<file path="src/rtl/expye_run_ctrl_pkg.sv">
// Shared defines for the run controller: reset levels, FSM state encodings,
// and the default halt address / pass signature.
package expye_run_ctrl_pkg;

  localparam logic RstEnable  = 1'b1;
  localparam logic RstDisable = 1'b0;

  typedef enum logic [1:0] {
    ST_HOLD = 2'd0,
    ST_RUN  = 2'd1,
    ST_DONE = 2'd2
  } run_state_e;

  localparam logic [31:0] DEF_HALT_ADDR = 32'hFFFF_FFF0;
  localparam logic [31:0] DEF_PASS_WORD = 32'h0000_0001;

endpackage

</file>
<file path="src/rtl/expye_halt_det.sv">
// Per-core halt detector: spots the first store to the magic halt address
// while armed, latches the halted flag and captures the store data as signature.
module expye_halt_det
  import expye_run_ctrl_pkg::*;
#(
  parameter int                ADDR_W    = 32,
  parameter int                DATA_W    = 32,
  parameter logic [ADDR_W-1:0] HALT_ADDR = ADDR_W'(DEF_HALT_ADDR)
) (
  input  logic              clk,
  input  logic              rst,
  input  logic              i_arm,
  input  logic              i_we,
  input  logic [ADDR_W-1:0] i_addr,
  input  logic [DATA_W-1:0] i_wdata,
  output logic              o_fire,
  output logic              o_halted,
  output logic [DATA_W-1:0] o_signature
);

  logic              r_halted;
  logic [DATA_W-1:0] r_signature;
  logic              w_fire;

  // Only the first halt store counts; later ones see r_halted already set.
  assign w_fire = i_arm & i_we & (i_addr == HALT_ADDR) & ~r_halted;

  always_ff @(posedge clk) begin
    if (rst == RstEnable) begin
      r_halted    <= 1'b0;
      r_signature <= '0;
    end else if (w_fire) begin
      r_halted    <= 1'b1;
      r_signature <= i_wdata;
    end
  end

  assign o_fire      = w_fire;
  assign o_halted    = r_halted;
  assign o_signature = r_signature;

endmodule

</file>
<file path="src/rtl/expye_run_ctrl.sv">
// Run controller: sequences core reset release, counts run cycles, gathers halt
// signatures and reports pass/fail. Watchdog compiled in by EXPYE_RUN_CTRL_WDT_EN.
module expye_run_ctrl
  import expye_run_ctrl_pkg::*;
#(
  parameter int                NUM_CORES       = 1,
  parameter int                ADDR_W          = 32,
  parameter int                DATA_W          = 32,
  parameter int                CNT_W           = 32,
  parameter int                RST_HOLD_CYCLES = 3,
  parameter int                TIMEOUT_CYCLES  = 30,
  parameter logic [ADDR_W-1:0] HALT_ADDR       = ADDR_W'(DEF_HALT_ADDR),
  parameter logic [DATA_W-1:0] PASS_WORD       = DATA_W'(DEF_PASS_WORD)
) (
  input  logic                        clk,
  input  logic                        rst,
  input  logic [NUM_CORES-1:0]        mem_we,
  input  logic [NUM_CORES*ADDR_W-1:0] mem_addr,
  input  logic [NUM_CORES*DATA_W-1:0] mem_wdata,
  output logic [NUM_CORES-1:0]        core_rst,
  output logic [CNT_W-1:0]            cycle_cnt,
  output logic [NUM_CORES-1:0]        halted,
  output logic [NUM_CORES*DATA_W-1:0] signature,
  output logic                        done,
  output logic                        pass,
  output logic                        timeout
);

  localparam int                HOLD_W    = (RST_HOLD_CYCLES > 1) ? $clog2(RST_HOLD_CYCLES) : 1;
  localparam logic [HOLD_W-1:0] HOLD_LAST = HOLD_W'(RST_HOLD_CYCLES - 1);
  localparam logic [CNT_W-1:0]  TO_LAST   = CNT_W'(TIMEOUT_CYCLES - 1);

`ifdef EXPYE_RUN_CTRL_WDT_EN
  localparam bit WDT_EN = 1'b1;
`else
  localparam bit WDT_EN = 1'b0;
`endif

  run_state_e           r_state;
  logic [HOLD_W-1:0]    r_hold_cnt;
  logic [CNT_W-1:0]     r_cycle_cnt;
  logic [NUM_CORES-1:0] r_core_rst;
  logic                 r_done;
  logic                 r_pass;
  logic                 r_timeout;

  logic                 w_arm;
  logic [NUM_CORES-1:0] w_fire;
  logic [NUM_CORES-1:0] w_halted;
  logic [NUM_CORES-1:0] w_sig_ok;

  assign w_arm = (r_state == ST_RUN);

  for (genvar i = 0; i < NUM_CORES; i++) begin : g_core
    expye_halt_det #(
      .ADDR_W   (ADDR_W),
      .DATA_W   (DATA_W),
      .HALT_ADDR(HALT_ADDR)
    ) u_halt_det (
      .clk        (clk),
      .rst        (rst),
      .i_arm      (w_arm),
      .i_we       (mem_we[i]),
      .i_addr     (mem_addr[i*ADDR_W +: ADDR_W]),
      .i_wdata    (mem_wdata[i*DATA_W +: DATA_W]),
      .o_fire     (w_fire[i]),
      .o_halted   (w_halted[i]),
      .o_signature(signature[i*DATA_W +: DATA_W])
    );
    assign w_sig_ok[i] = (signature[i*DATA_W +: DATA_W] == PASS_WORD);
  end

  always_ff @(posedge clk) begin
    if (rst == RstEnable) begin
      r_state     <= ST_HOLD;
      r_hold_cnt  <= '0;
      r_cycle_cnt <= '0;
      r_core_rst  <= '1;
      r_done      <= 1'b0;
      r_pass      <= 1'b0;
      r_timeout   <= 1'b0;
    end else begin
      case (r_state)
        ST_HOLD: begin
          if (r_hold_cnt == HOLD_LAST) begin
            r_state    <= ST_RUN;
            r_core_rst <= {NUM_CORES{RstDisable}};
          end else begin
            r_hold_cnt <= r_hold_cnt + 1'b1;
          end
        end
        ST_RUN: begin
          // Completion is judged on registered flags, so the count freezes one edge after the last halt.
          if (&w_halted) begin
            r_state    <= ST_DONE;
            r_done     <= 1'b1;
            r_pass     <= &w_sig_ok;
            r_core_rst <= '1;
          end else begin
            if (r_cycle_cnt != '1) begin
              r_cycle_cnt <= r_cycle_cnt + 1'b1;
            end
            r_core_rst <= r_core_rst | w_fire;
            // A last halt landing on the budget edge takes precedence over the timeout.
            if (WDT_EN && (r_cycle_cnt == TO_LAST) && !(&(w_halted | w_fire))) begin
              r_state    <= ST_DONE;
              r_done     <= 1'b1;
              r_timeout  <= 1'b1;
              r_pass     <= 1'b0;
              r_core_rst <= '1;
            end
          end
        end
        ST_DONE: begin
          r_core_rst <= '1;
        end
        default: begin
          r_state <= ST_HOLD;
        end
      endcase
    end
  end

  assign core_rst  = r_core_rst;
  assign cycle_cnt = r_cycle_cnt;
  assign halted    = w_halted;
  assign done      = r_done;
  assign pass      = r_pass;
  assign timeout   = r_timeout;

endmodule

</file>
<file path="config.mk">
export PLATFORM = ihp-sg13g2
export DESIGN_NAME = expye_run_ctrl
export DESIGN_NICKNAME = d
export VERILOG_FILES = /design/src/rtl/expye_run_ctrl_pkg.sv /design/src/rtl/expye_halt_det.sv /design/src/rtl/expye_run_ctrl.sv
export SDC_FILE = /design/constraint.sdc
export NUM_CORES = 1
export LEC_CHECK = 0
export BUFFER_PORTS_ARGS = -buffer_cell sg13g2_buf_2
export CAP_MARGIN = 0
export CORE_MARGIN = 20
export CORE_UTILIZATION = 45
export DETAILED_ROUTE_END_ITERATION = 10
export GPL_ROUTABILITY_DRIVEN = 0
export PLACE_DENSITY_LB_ADDON = 0.12
export SYNTH_ARGS = -nofsm -noshare
export SYNTH_HDL_FRONTEND = slang
export SYNTH_SLANG_ARGS = --single-unit
</file>
<file path="constraint.sdc">
create_clock -name clk -period 2.3 [get_ports clk]
set_input_delay 0.46 -clock clk [delete_from_list [all_inputs] [get_ports clk]]
set_output_delay 0.46 -clock clk [all_outputs]
set_load 0.02 [all_outputs]
</file>
==> results.tsv, run 1 <==
stage	metric	value	unit
critical_path	critical path capture point type	register	
power	part of the power in the clock network	31.5	%
sta	Peak Freq	0.5705	GHz
clock_network	Clock Latency Late Sink	0.33	ns
clock_network	H-tree levels	4	
drt	Avg Vias per Cell	5.487	
sta	post-route clock period utilization	76.21	%
global_route	global-route wire length before repair	24170	µm
global_route	global route overflow	0	
logic_synthesis	Mean Syn Cell Area	16.16	µm²
drt	Metal2 wire length	8753	µm
job	total of max-cap violations	0	
sta	Setup Viol. Count Final	0	
logic_synthesis	Seq cells post-synth	72	
status	failing checks	max-fanout violations	
logic_synthesis	Top FF cell, synth	dfrbpq_1	
place	dpl hpwl	12590	µm
floorplan	die height	160.7	µm
clock_network	clock root buffer	buf_4	
floorplan	Die ar.	25840	µm²
power	Sw Ratio	15.83	%
clock_network	clock slew at reported path FFs	0.03	ns
place	I/O Buffers	134	
clock_network	CTS tree	done	
sta	max-fanout violation count	1	
clock_network	clock sinks	72	
sta	worst relative slew slack	83.33	%
min_path	worst hold path class	register to register	
drt	DRC Markers	0	
floorplan	tap cells	0	
floorplan	Boundary Pins	136	
clock_network	post_cts resized	0	
sta	Final min period	1.753	ns
floorplan	die width	160.7	µm
power	sequential share of power	63.3	%
drt	Routed Metal3 length	6292	µm
drt	Metal4 WL post-DR	481	µm
logic_synthesis	Warnings, synthesis	1	
power	static leakage	378.5	nW
drt	drt wl/cell	24.53	µm
global_route	largest net degree at the start of global routing	17	
drt	Post-Route WL	15530	µm
sta	Setup TNS Final	0	ns
floorplan	Rows	31	
clock_network	total CTS buffers	17	
drt	antenna-violating nets left	0	
power	Comb power frac	5.2	%
global_route	GRT Overall Usage	8.321	%
layout	Net count, final	694	
critical_path	Startpoint Class	register	
logic_synthesis	Mapped Cells	406	
critical_path	Setup CP Type	register to register	
critical_path	CP required	2.51	ns
power	VDD IR max	3794	µV
sta	RSZ-0062 raised after global routing	false	
clock_network	post-CTS setup buffers	0	
logic_synthesis	Mapped Area	6561	µm²
sta	Max Slew Vio Count	0	
clock_network	hold buffer count at CTS	0	
drt	drt first pass iters	4	
layout	share of layout cells above drive strength 1	24.96	%
layout	n_diodes	0	
sta	Final Hold Fails	0	
logic_synthesis	post-synthesis cell type count	30	
floorplan	core region area	14120	µm²
layout	fill count	764	
critical_path	worst endpoint data arrival time	1.96	ns
sta	Slew @ Worst Pin	0.4180	ns
power	Cell Int Power	2.336	mW
layout	Layout area overhead	32.66	%
global_route	vias in the first global route	3615	
layout	Layout Utilization	61.65	%
drt	routed vias	3473	
critical_path	worst-path fanout max	6	
status	status	finished, violations left	
clock_network	Clock Tree Buf Depth	2	
drt	Starting DRT DRC Count	201	
logic_synthesis	register area share after synthesis	53.76	%
floorplan	initial core utilization	46.47	%
sta	Clock Skew	0.002384	ns
global_route	initial antenna violation count	0	
power	switching pwr	0.4393	mW
power	Cell Pwr Density	319.0	nW/µm²
## flip-flops by register name, indices dropped and copies added (netlist names)
register                       cells
cycle_cnt                         32
g_core.u_halt_det.o_signature     32
r_hold_cnt                         2
r_state                            2
core_rst                           1
done                               1
g_core.u_halt_det.o_halted         1
pass                               1
## through the flow
stage,area [µm²],power [mW],instances,hold slack [ns],setup slack [ns]
3_5_place_dp,8268,1.918,608,0.2864,0.4355
3_3_place_gp,8268,1.913,608,0.2831,0.5348
5_1_grt,8704,2.861,633,0.2689,0.3825
4_1_cts,8704,2.794,633,0.2833,0.5495
6_report,8704,2.776,633,0.2934,0.5472
2_1_floorplan,7076,1.854,477,0.3027,0.8953
## power by group through the flow
| stage | Combinational (mW) | Sequential, mW | Clock, mW |
|---|---|---|---|
| final | 0.144 | 1.76 | 0.874 |
| after global routing | 0.160 | 1.76 | 0.942 |
| after CTS | 0.144 | 1.76 | 0.893 |
| after detailed placement | 0.143 | 1.77 | 0 |
| after global placement | 0.140 | 1.77 | 0 |
| after floorplan | 0.0816 | 1.77 | 0 |
## cells in the final DEF, fill, tap and decap left out, types with 16 or more instances in the layout
| master | count |
|---|---|
| o21ai_1 | 20 |
| a21oi_1 | 59 |
| buf_1 | 17 |
| nor2_1 | 18 |
| nor3_1 | 16 |
| nand4_1 | 20 |
| nand2_1 | 76 |
| inv_1 | 22 |
| buf_8 | 16 |
| tiehi | 72 |
| buf_2 | 137 |
| dfrbpq_1 | 72 |
## worst max-delay path, stage by stage (launching register included)
cell and delay, ns:
dfrbpq_1 0.24, nand4_1 0.35, nor3_2 0.30, nand4_1 0.42, or3_1 0.23, a21oi_1 0.08
## routing by layer
layer   part of all wire (%)  vias up  global-route usage, %
Metal1                     -     1864                      -
Metal2                    56     1523                  22.40
Metal3                    41       86                  12.05
Metal4                   3.1        0                 0.1055
Metal5                     0        -                      0
## synthesized netlist by cell type (all sizes together) (2+ instances only)
library cell	n	area share, %
or4	6	1.3
buf	23	2.7
nand2b	3	0.41
or3	14	2.7
nor2	19	2.2
nor3	18	2.7
o21ai	20	2.8
nand3	13	1.8
nand2	76	8.4
dfrbpq	72	54
xnor2	3	0.66
and2	3	0.41
nor4	15	2.5
nor2b	6	0.83
a221oi	2	0.44
a21oi	59	8.2
inv	14	1.2
and3	4	0.77
or2	5	0.72
nand3b	3	0.58
nand4	20	3.3
mux2	4	1.1
## cell type report
| class | instances | area (µm²) | area share (%) |
|---|---|---|---|
| flip-flops and latches | 72 | 3527 | 40.53 |
| multi-input cells | 295 | 2769 | 31.81 |
| repair buffers | 154 | 1366 | 15.70 |
| tie cells | 73 | 529.8 | 6.087 |
| clock buffers | 17 | 391.9 | 4.503 |
| inverters | 14 | 76.20 | 0.8755 |
| clock inverters | 8 | 43.55 | 0.5003 |
## worst paths after layout
check          startpoint  slack (ns)  depth (start not counted)             to
min                  done        0.29                          2           done
max reg2reg  cycle_cnt[7]        0.55                          5  cycle_cnt[27]
max          cycle_cnt[7]        0.55                          5  cycle_cnt[27]
min reg2reg          done        0.29                          2           done
## cells by family after synthesis
group,share of synthesized area (%)
multiplexers,1.106
flip-flops,53.76
AND/OR/NAND/NOR,28.87
AO/OA/AOI/OAI,11.56
XOR/XNOR,0.6637
other,0.2212
buffers and inverters,3.816
Note: power is estimated with default switching activity, not from simulation.
==> run 2: changes to the inputs <==
ABC_AREA = 1   (was default)
clock period = 1.7 ns   (was 2.3 ns; I/O delays follow)
==> run 2 against run 1 <==
The run ends with max-fanout violations, negative setup slack unresolved. Die area increased by 0.87%. Hold slack got worse by 0.13 ns. Worst setup slack got worse by 0.73 ns. Sequential power is 33% higher. Via count grew 5.5%. Maximum frequency is 7.0% lower. Clock power rose by 43%. Combinational power is 110% higher. Sequential cell count unchanged. Critical endpoint is now cycle_cnt[17]. Highest routed layer unchanged.
==> results.tsv, run 2 <==
stage	metric	value	unit	change
clock_network	clock sinks	72		unchanged
floorplan	initial core utilization	46.83	%	+0.35 points
logic_synthesis	Warnings, synthesis	1		unchanged
power	Cell Pwr Density	406.9	nW/µm²	+28%
drt	Routed Metal3 length	6145	µm	-2.3%
drt	Post-Route WL	15580	µm	+0.34%
critical_path	worst endpoint data arrival time	2.10	ns	+0.14 ns
clock_network	Clock Latency Late Sink	0.33	ns	about the same
status	failing checks	max-fanout violations, negative setup slack		
layout	fill count	721		-5.6%
sta	max-fanout violation count	1		unchanged
global_route	global-route wire length before repair	23790	µm	-1.6%
floorplan	Die ar.	26060	µm²	+0.87%
logic_synthesis	share of the synthesized area in the top cell type	53.14	%	-0.62 points
place	setup slack after placement	-0.1191	ns	-0.5546 ns
drt	Metal4 WL post-DR	379	µm	-21%
drt	Starting DRT DRC Count	154		-23%
power	VDD IR max	5233	µV	+38%
sta	RSZ-0062 raised after global routing	true		
critical_path	critical path capture point type	register		
critical_path	Crit path max-delay family	simple AND/OR/NAND/NOR gates		
floorplan	die height	161.4	µm	+0.44%
job	total of max-cap violations	0		unchanged
floorplan	tap cells	0		unchanged
layout	most common cell after layout, fill and taps aside	buf_2		
global_route	initial antenna violation count	0		unchanged
global_route	vias in the first global route	3685		+1.9%
clock_network	Clock Tree Buf Depth	2		unchanged
layout	share of layout cells above drive strength 1	29.66	%	+4.7 points
place	I/O Buffers	134		unchanged
logic_synthesis	Mapped Area	6637	µm²	+1.2%
layout	Layout area overhead	44.45	%	
clock_network	total CTS buffers	17		unchanged
drt	antenna-violating nets left	0		unchanged
critical_path	max incr delay on CP	0.21	ns	-0.21 ns
floorplan	Rows	31		unchanged
global_route	GRT Overall Usage	8.107	%	-0.21 points
sta	worst relative slew slack	90.56	%	+7.2 points
sta	Final min period	1.886	ns	+0.1329 ns
clock_network	clock root buffer	buf_4		
floorplan	core region area	14170	µm²	+0.40%
power	static leakage	339.7	nW	-10%
clock_network	H-tree levels	4		unchanged
sta	post-route worst setup slack	-0.1857	ns	-0.7329 ns
logic_synthesis	Synth top cells by count	dfrbpq_1, inv_1, a21oi_1, o21ai_1		
critical_path	worst-path cell chain	nand2_2, nor3_2, nand4_1, nor3_2, nand3_1, buf_1, buf_1, buf_1, buf_1, buf_1, buf_1, buf_1, buf_1, buf_1, buf_2, nand2b_1, o21ai_1, nor2_1		
critical_path	CP bufs+invs	10		+10
clock_network	hold buffer count at CTS	0		unchanged
sta	Min Hold Slack	0.1677	ns	-0.1256 ns
min_path	worst hold path class	input pin to register		
floorplan	Boundary Pins	136		unchanged
sta	Slew @ Worst Pin	0.2367	ns	-0.1813 ns
status	status	finished, violations left		
logic_synthesis	Top FF cell, synth	dfrbpq_1		
global_route	global route overflow	0		unchanged
drt	Metal2 wire length	9054	µm	+3.4%
logic_synthesis	cell with the most instances after synthesis	dfrbpq_1		
logic_synthesis	ranking of synthesized cells by area	dfrbpq_1, a21oi_1, inv_1		
logic_synthesis	Mean Syn Cell Area	15.19	µm²	-6.0%
sta	Clock Skew	0.003025	ns	+0.0006402 ns
logic_synthesis	Seq cells post-synth	72		unchanged
sta	Final Hold Fails	0		unchanged
drt	drt first pass iters	4		unchanged
layout	fin area	9587	µm²	+10%
sta	Peak Freq	0.5303	GHz	-7.0%
drt	routed vias	3664		+5.5%
layout	n_diodes	0		unchanged
layout	most frequent cells in the layout	buf_2, inv_1, tiehi		
critical_path	Setup CP Type	register to register		
place	placement-stage cell area	8756	µm²	+5.9%
floorplan	die width	161.4	µm	+0.44%
layout	Layout Utilization	67.64	%	+6.0 points
drt	DRC Markers	0		unchanged
logic_synthesis	post-synth top area cell	dfrbpq_1		
layout	sequential cell area	3534	µm²	+0.21%
logic_synthesis	post-synthesis cell type count	29		-3.3%
sta	Max Slew Vio Count	0		unchanged
critical_path	CP max-delay cell	nand4_1		
place	dpl hpwl	12500	µm	-0.73%
global_route	largest net degree at the start of global routing	17		unchanged
clock_network	clock slew at reported path FFs	0.03	ns	about the same
drt	Avg Vias per Cell	4.985		-9.1%
layout	Net count, final	789		+14%
layout	multi-input logic area	2613	µm²	-5.6%
sta	Setup Viol. Count Final	32		+32
logic_synthesis	Mapped Cells	437		+7.6%
logic_synthesis	register area share after synthesis	53.14	%	-0.62 points
critical_path	CP dominant cell by count	buf_1		
critical_path	Startpoint Class	register		
sta	post-route clock period utilization	110.9	%	+35 points
critical_path	CP required	1.92	ns	-0.59 ns
critical_path	worst-path fanout max	3		-3
sta	Setup TNS Final	-3.476	ns	-3.476 ns
clock_network	CTS tree	done		
drt	drt wl/cell	21.20	µm	-14%
[run 2: cell count changes in the layout (fill, tap and decap cells not counted), moves of 13 or more]
cell,before,now
o21ai_1,20,41
nand2_2,0,13
nand2_1,76,32
inv_1,22,76
or3_1,14,0
buf_1,17,69
[run 2: area by class of cell]
class                      instances  share of cell area, %
timing repair buffer             216                  21.20
sequential                        72                  36.87
multi-input combinational        271                  27.25
inverter                          71                  4.088
clock inverter                     8                 0.4542
clock buffer                      24                  4.618
tie                               73                  5.526
[run 2: layer usage]
| metal | GRT usage [%] | vias up | part of all wire, % |
|---|---|---|---|
| Metal1 | - | 2008 | - |
| Metal2 | 21.68 | 1580 | 58 |
| Metal3 | 11.64 | 76 | 39 |
| Metal4 | 0.3843 | 0 | 2.4 |
| Metal5 | 0 | - | 0 |
[run 2: path summary, 6_finish.rpt]
path            startpoint                                   end  slack (ns)  cells past startpoint
max           cycle_cnt[1]                         cycle_cnt[17]       -0.19                     18
min reg2reg           done                                  done        0.30                      2
max reg2reg   cycle_cnt[1]                         cycle_cnt[17]       -0.19                     18
min          mem_wdata[15]  g_core[0].u_halt_det.o_signature[15]        0.17                      3
[run 2: cells by family (layout without fill, tap and decap cells)]
logic type                Yosys count  in the layout  synth area share [%]
and+or+nand+nor                   159            159                 21.57
AOI/OAI and AO/OA                 103            103                 14.21
buffers and inverters              92            319                 8.885
DFF                                72             72                 53.14
xor gates and xnor gates            9              9                 1.968
other                               2             73                0.2187
[run 2: what timing repair did]
action | CTS | global route
resized for setup | 12 | 24
setup buffers | 17 | 6
endpoints found under the setup margin | 31 | 40
endpoints found under the hold margin | 0 | 0
pin swaps | 2 | 7
[run 2: power breakdown]
group          internal, mW  switching, mW
Clock                 0.769          0.484
Sequential             2.33         0.0134
Combinational         0.143          0.161
[run 2: worst reg2reg max path: cells and delay by family (launching register included)]
| kind | cells | stage delay (ns) |
|---|---|---|
| simple gates | 7 | 0.78 |
| compound gates | 1 | 0.09 |
| flops | 1 | 0.19 |
| buf+inv | 10 | 0.71 |
[run 2: stage by stage]
stage               power, mW  cells
finish                  3.901    735
floorplan               2.506    508
global route            4.041    735
global placement        2.620    681
detailed placement      2.628    681
CTS                     3.918    730
==> run 3: changes to the inputs <==
clock period = 1.6 ns   (was 1.7 ns; I/O delays follow)
==> run 3 against run 2 <==
The run still ends with max-fanout violations, negative setup slack unresolved. Largest power group unchanged. First-iteration DRC count down 7.1%. Combinational power shrank 2%. Global-route usage increased by 0.10 points. Largest cell class unchanged. Hold slack worse by 0.017 ns.
==> results.tsv, run 3 (same netlist as run 2, synthesis figures left out) <==
stage	metric	value	unit	change
clock_network	CTS tree	done		
global_route	initial antenna violation count	0		unchanged
clock_network	Clock Latency Late Sink	0.33	ns	about the same
drt	antenna-violating nets left	0		unchanged
clock_network	clock root buffer	buf_4		
global_route	global-route wire length before repair	24190	µm	+1.7%
status	status	finished, violations left		
critical_path	CP required	1.80	ns	-0.12 ns
drt	drt wl/cell	21.55	µm	+1.7%
clock_network	clock slew at reported path FFs	0.03	ns	about the same
global_route	global route overflow	0		unchanged
job	total of max-cap violations	0		unchanged
critical_path	max incr delay on CP	0.20	ns	about the same
critical_path	CP dominant cell by count	buf_1		
critical_path	reg-to-reg slack, setup	-0.34	ns	-0.15 ns
layout	most common cell after layout, fill and taps aside	buf_2		
floorplan	tap cells	0		unchanged
global_route	GRT Overall Usage	8.210	%	+0.10 points
drt	drt first pass iters	4		unchanged
clock_network	clock sinks	72		unchanged
critical_path	worst endpoint data arrival time	2.14	ns	+0.04 ns
min_path	worst hold path class	input pin to register		
critical_path	Worst R2R Path Depth	25		+7
sta	Final Hold Fails	0		unchanged
floorplan	Rows	31		unchanged
layout	Layout area overhead	48.82	%	
layout	n_diodes	0		unchanged
place	dpl hpwl	12640	µm	+1.1%
sta	Peak Freq	0.5160	GHz	-2.7%
sta	post-route clock period utilization	121.1	%	+10 points
critical_path	worst setup path endpoint	cycle_cnt[3]		
global_route	vias in the first global route	3761		+2.1%
sta	Clock Skew	0.007561	ns	+0.004537 ns
floorplan	initial core utilization	46.83	%	unchanged
drt	Starting DRT DRC Count	143		-7.1%
critical_path	CP max-delay cell	dfrbpq_2		
power	static leakage	325.4	nW	-4.2%
place	setup slack after placement	-0.2286	ns	-0.1096 ns
status	failing checks	max-fanout violations, negative setup slack		
clock_network	Clock Tree Buf Depth	2		unchanged
floorplan	core region area	14170	µm²	unchanged
sta	worst relative slew slack	91.07	%	+0.51 points
global_route	largest net degree at the start of global routing	17		unchanged
sta	Min Hold Slack	0.1512	ns	-0.01654 ns
drt	Avg Vias per Cell	5.006		+0.43%
critical_path	worst r2r src	cycle_cnt[1]		
layout	Layout Utilization	69.69	%	+2.0 points
power	Cell Pwr Density	417.1	nW/µm²	+2.5%
clock_network	H-tree levels	4		unchanged
sta	max-fanout violation count	1		unchanged
critical_path	Worst setup startpoint	cycle_cnt[1]		
drt	routed vias	3880		+5.9%
layout	share of layout cells above drive strength 1	29.16	%	-0.50 points
place	I/O Buffers	134		unchanged
layout	most frequent cells in the layout	buf_2, buf_1, inv_1		
drt	Post-Route WL	16700	µm	+7.2%
sta	post-route worst setup slack	-0.3378	ns	-0.1521 ns
sta	RSZ-0062 raised after global routing	true		
sta	Setup Viol. Count Final	33		+3.1%
floorplan	Die ar.	26060	µm²	unchanged
sta	Slew @ Worst Pin	0.2239	ns	-0.01279 ns
layout	Net count, final	829		+5.1%
critical_path	Startpoint Class	register		
power	VDD IR max	6246	µV	+19%
floorplan	Boundary Pins	136		unchanged
critical_path	critical path capture point type	register		
critical_path	Setup CP Type	register to register		
power	Final Power	4.120	mW	+5.6%
drt	DRC Markers	0		unchanged
clock_network	total CTS buffers	17		unchanged
place	placement-stage cell area	8733	µm²	-0.27%
sta	Max Slew Vio Count	0		unchanged
critical_path	worst-path fanout max	3		unchanged
floorplan	die height	161.4	µm	unchanged
sta	Final min period	1.938	ns	+0.05214 ns
floorplan	die width	161.4	µm	unchanged
layout	fin area	9878	µm²	+3.0%
critical_path	terminus of the critical flop-to-flop path	cycle_cnt[3]		
[run 3: cell types whose count changed in the layout (fill, tap and decap cells not counted), moves of 2 or more]
cell,previous run,this run
buf_2,140,143
a21oi_1,48,45
buf_8,28,26
buf_1,69,109
nor2b_1,11,8
nor2b_2,2,5
a21oi_2,11,14
[run 3: stage by stage]
| step | TNS (ns) | cells |
|---|---|---|
| after floorplan | -6.192 | 508 |
| after global placement | -1.017 | 684 |
| after detailed placement | -5.509 | 684 |
| after CTS | -5.185 | 740 |
| after global routing | -12.53 | 775 |
| final | -8.493 | 775 |
[run 3: area by class of cell]
| class | instances | area, µm² |
|---|---|---|
| fillers | 707 | 4297 |
| flip-flops and latches | 72 | 3534 |
| multi-input cells | 271 | 2647 |
| repair buffers | 256 | 2288 |
| tie cells | 73 | 529.8 |
| clock buffers | 24 | 442.7 |
| inverters | 71 | 391.9 |
| clock inverters | 8 | 43.55 |
[run 3: critical path: cells and delay by family, from the launching register on]
kind | cells | cell delay (ns)
and+or+nand+nor | 5 | 0.29
DFF | 1 | 0.20
buffers and inverters | 20 | 1.32
[run 3: routing by layer]
layer / up-vias / global-route usage (%) / routed length (µm)
Metal4: 0 / 0.1747 / 678
Metal2: 1698 / 22.71 / 9708
Metal5: - / 0 / 0
Metal1: 2083 / - / -
Metal3: 99 / 11.37 / 6312
[run 3: what timing repair did]
item / CTS / global route
resized for setup: 21 / 27
pin swaps: 1 / 11
endpoints found under the setup margin: 32 / 58
hold buffers: 0 / 0
setup buffers: 24 / 41
[run 3: worst min-delay path by stage]
stage	startpoint	to	slack (ns)	cells past startpoint
6_report	mem_wdata[11]	g_core[0].u_halt_det.o_signature[11]	0.15	3
5_1_grt	mem_wdata[5]	g_core[0].u_halt_det.o_signature[5]	0.13	3
4_1_cts	mem_wdata[11]	g_core[0].u_halt_det.o_signature[11]	0.13	3
3_3_place_gp	done	done	0.29	2
3_5_place_dp	cycle_cnt[25]	cycle_cnt[25]	0.30	2
2_1_floorplan	r_hold_cnt[1]	r_state[0]	0.29	2
[run 3: power by group]
part | switching (mW) | internal [mW]
Clock | 0.513 | 0.816
Sequential | 0.0154 | 2.48
Combinational | 0.174 | 0.125
Total | 0.702 | 3.42
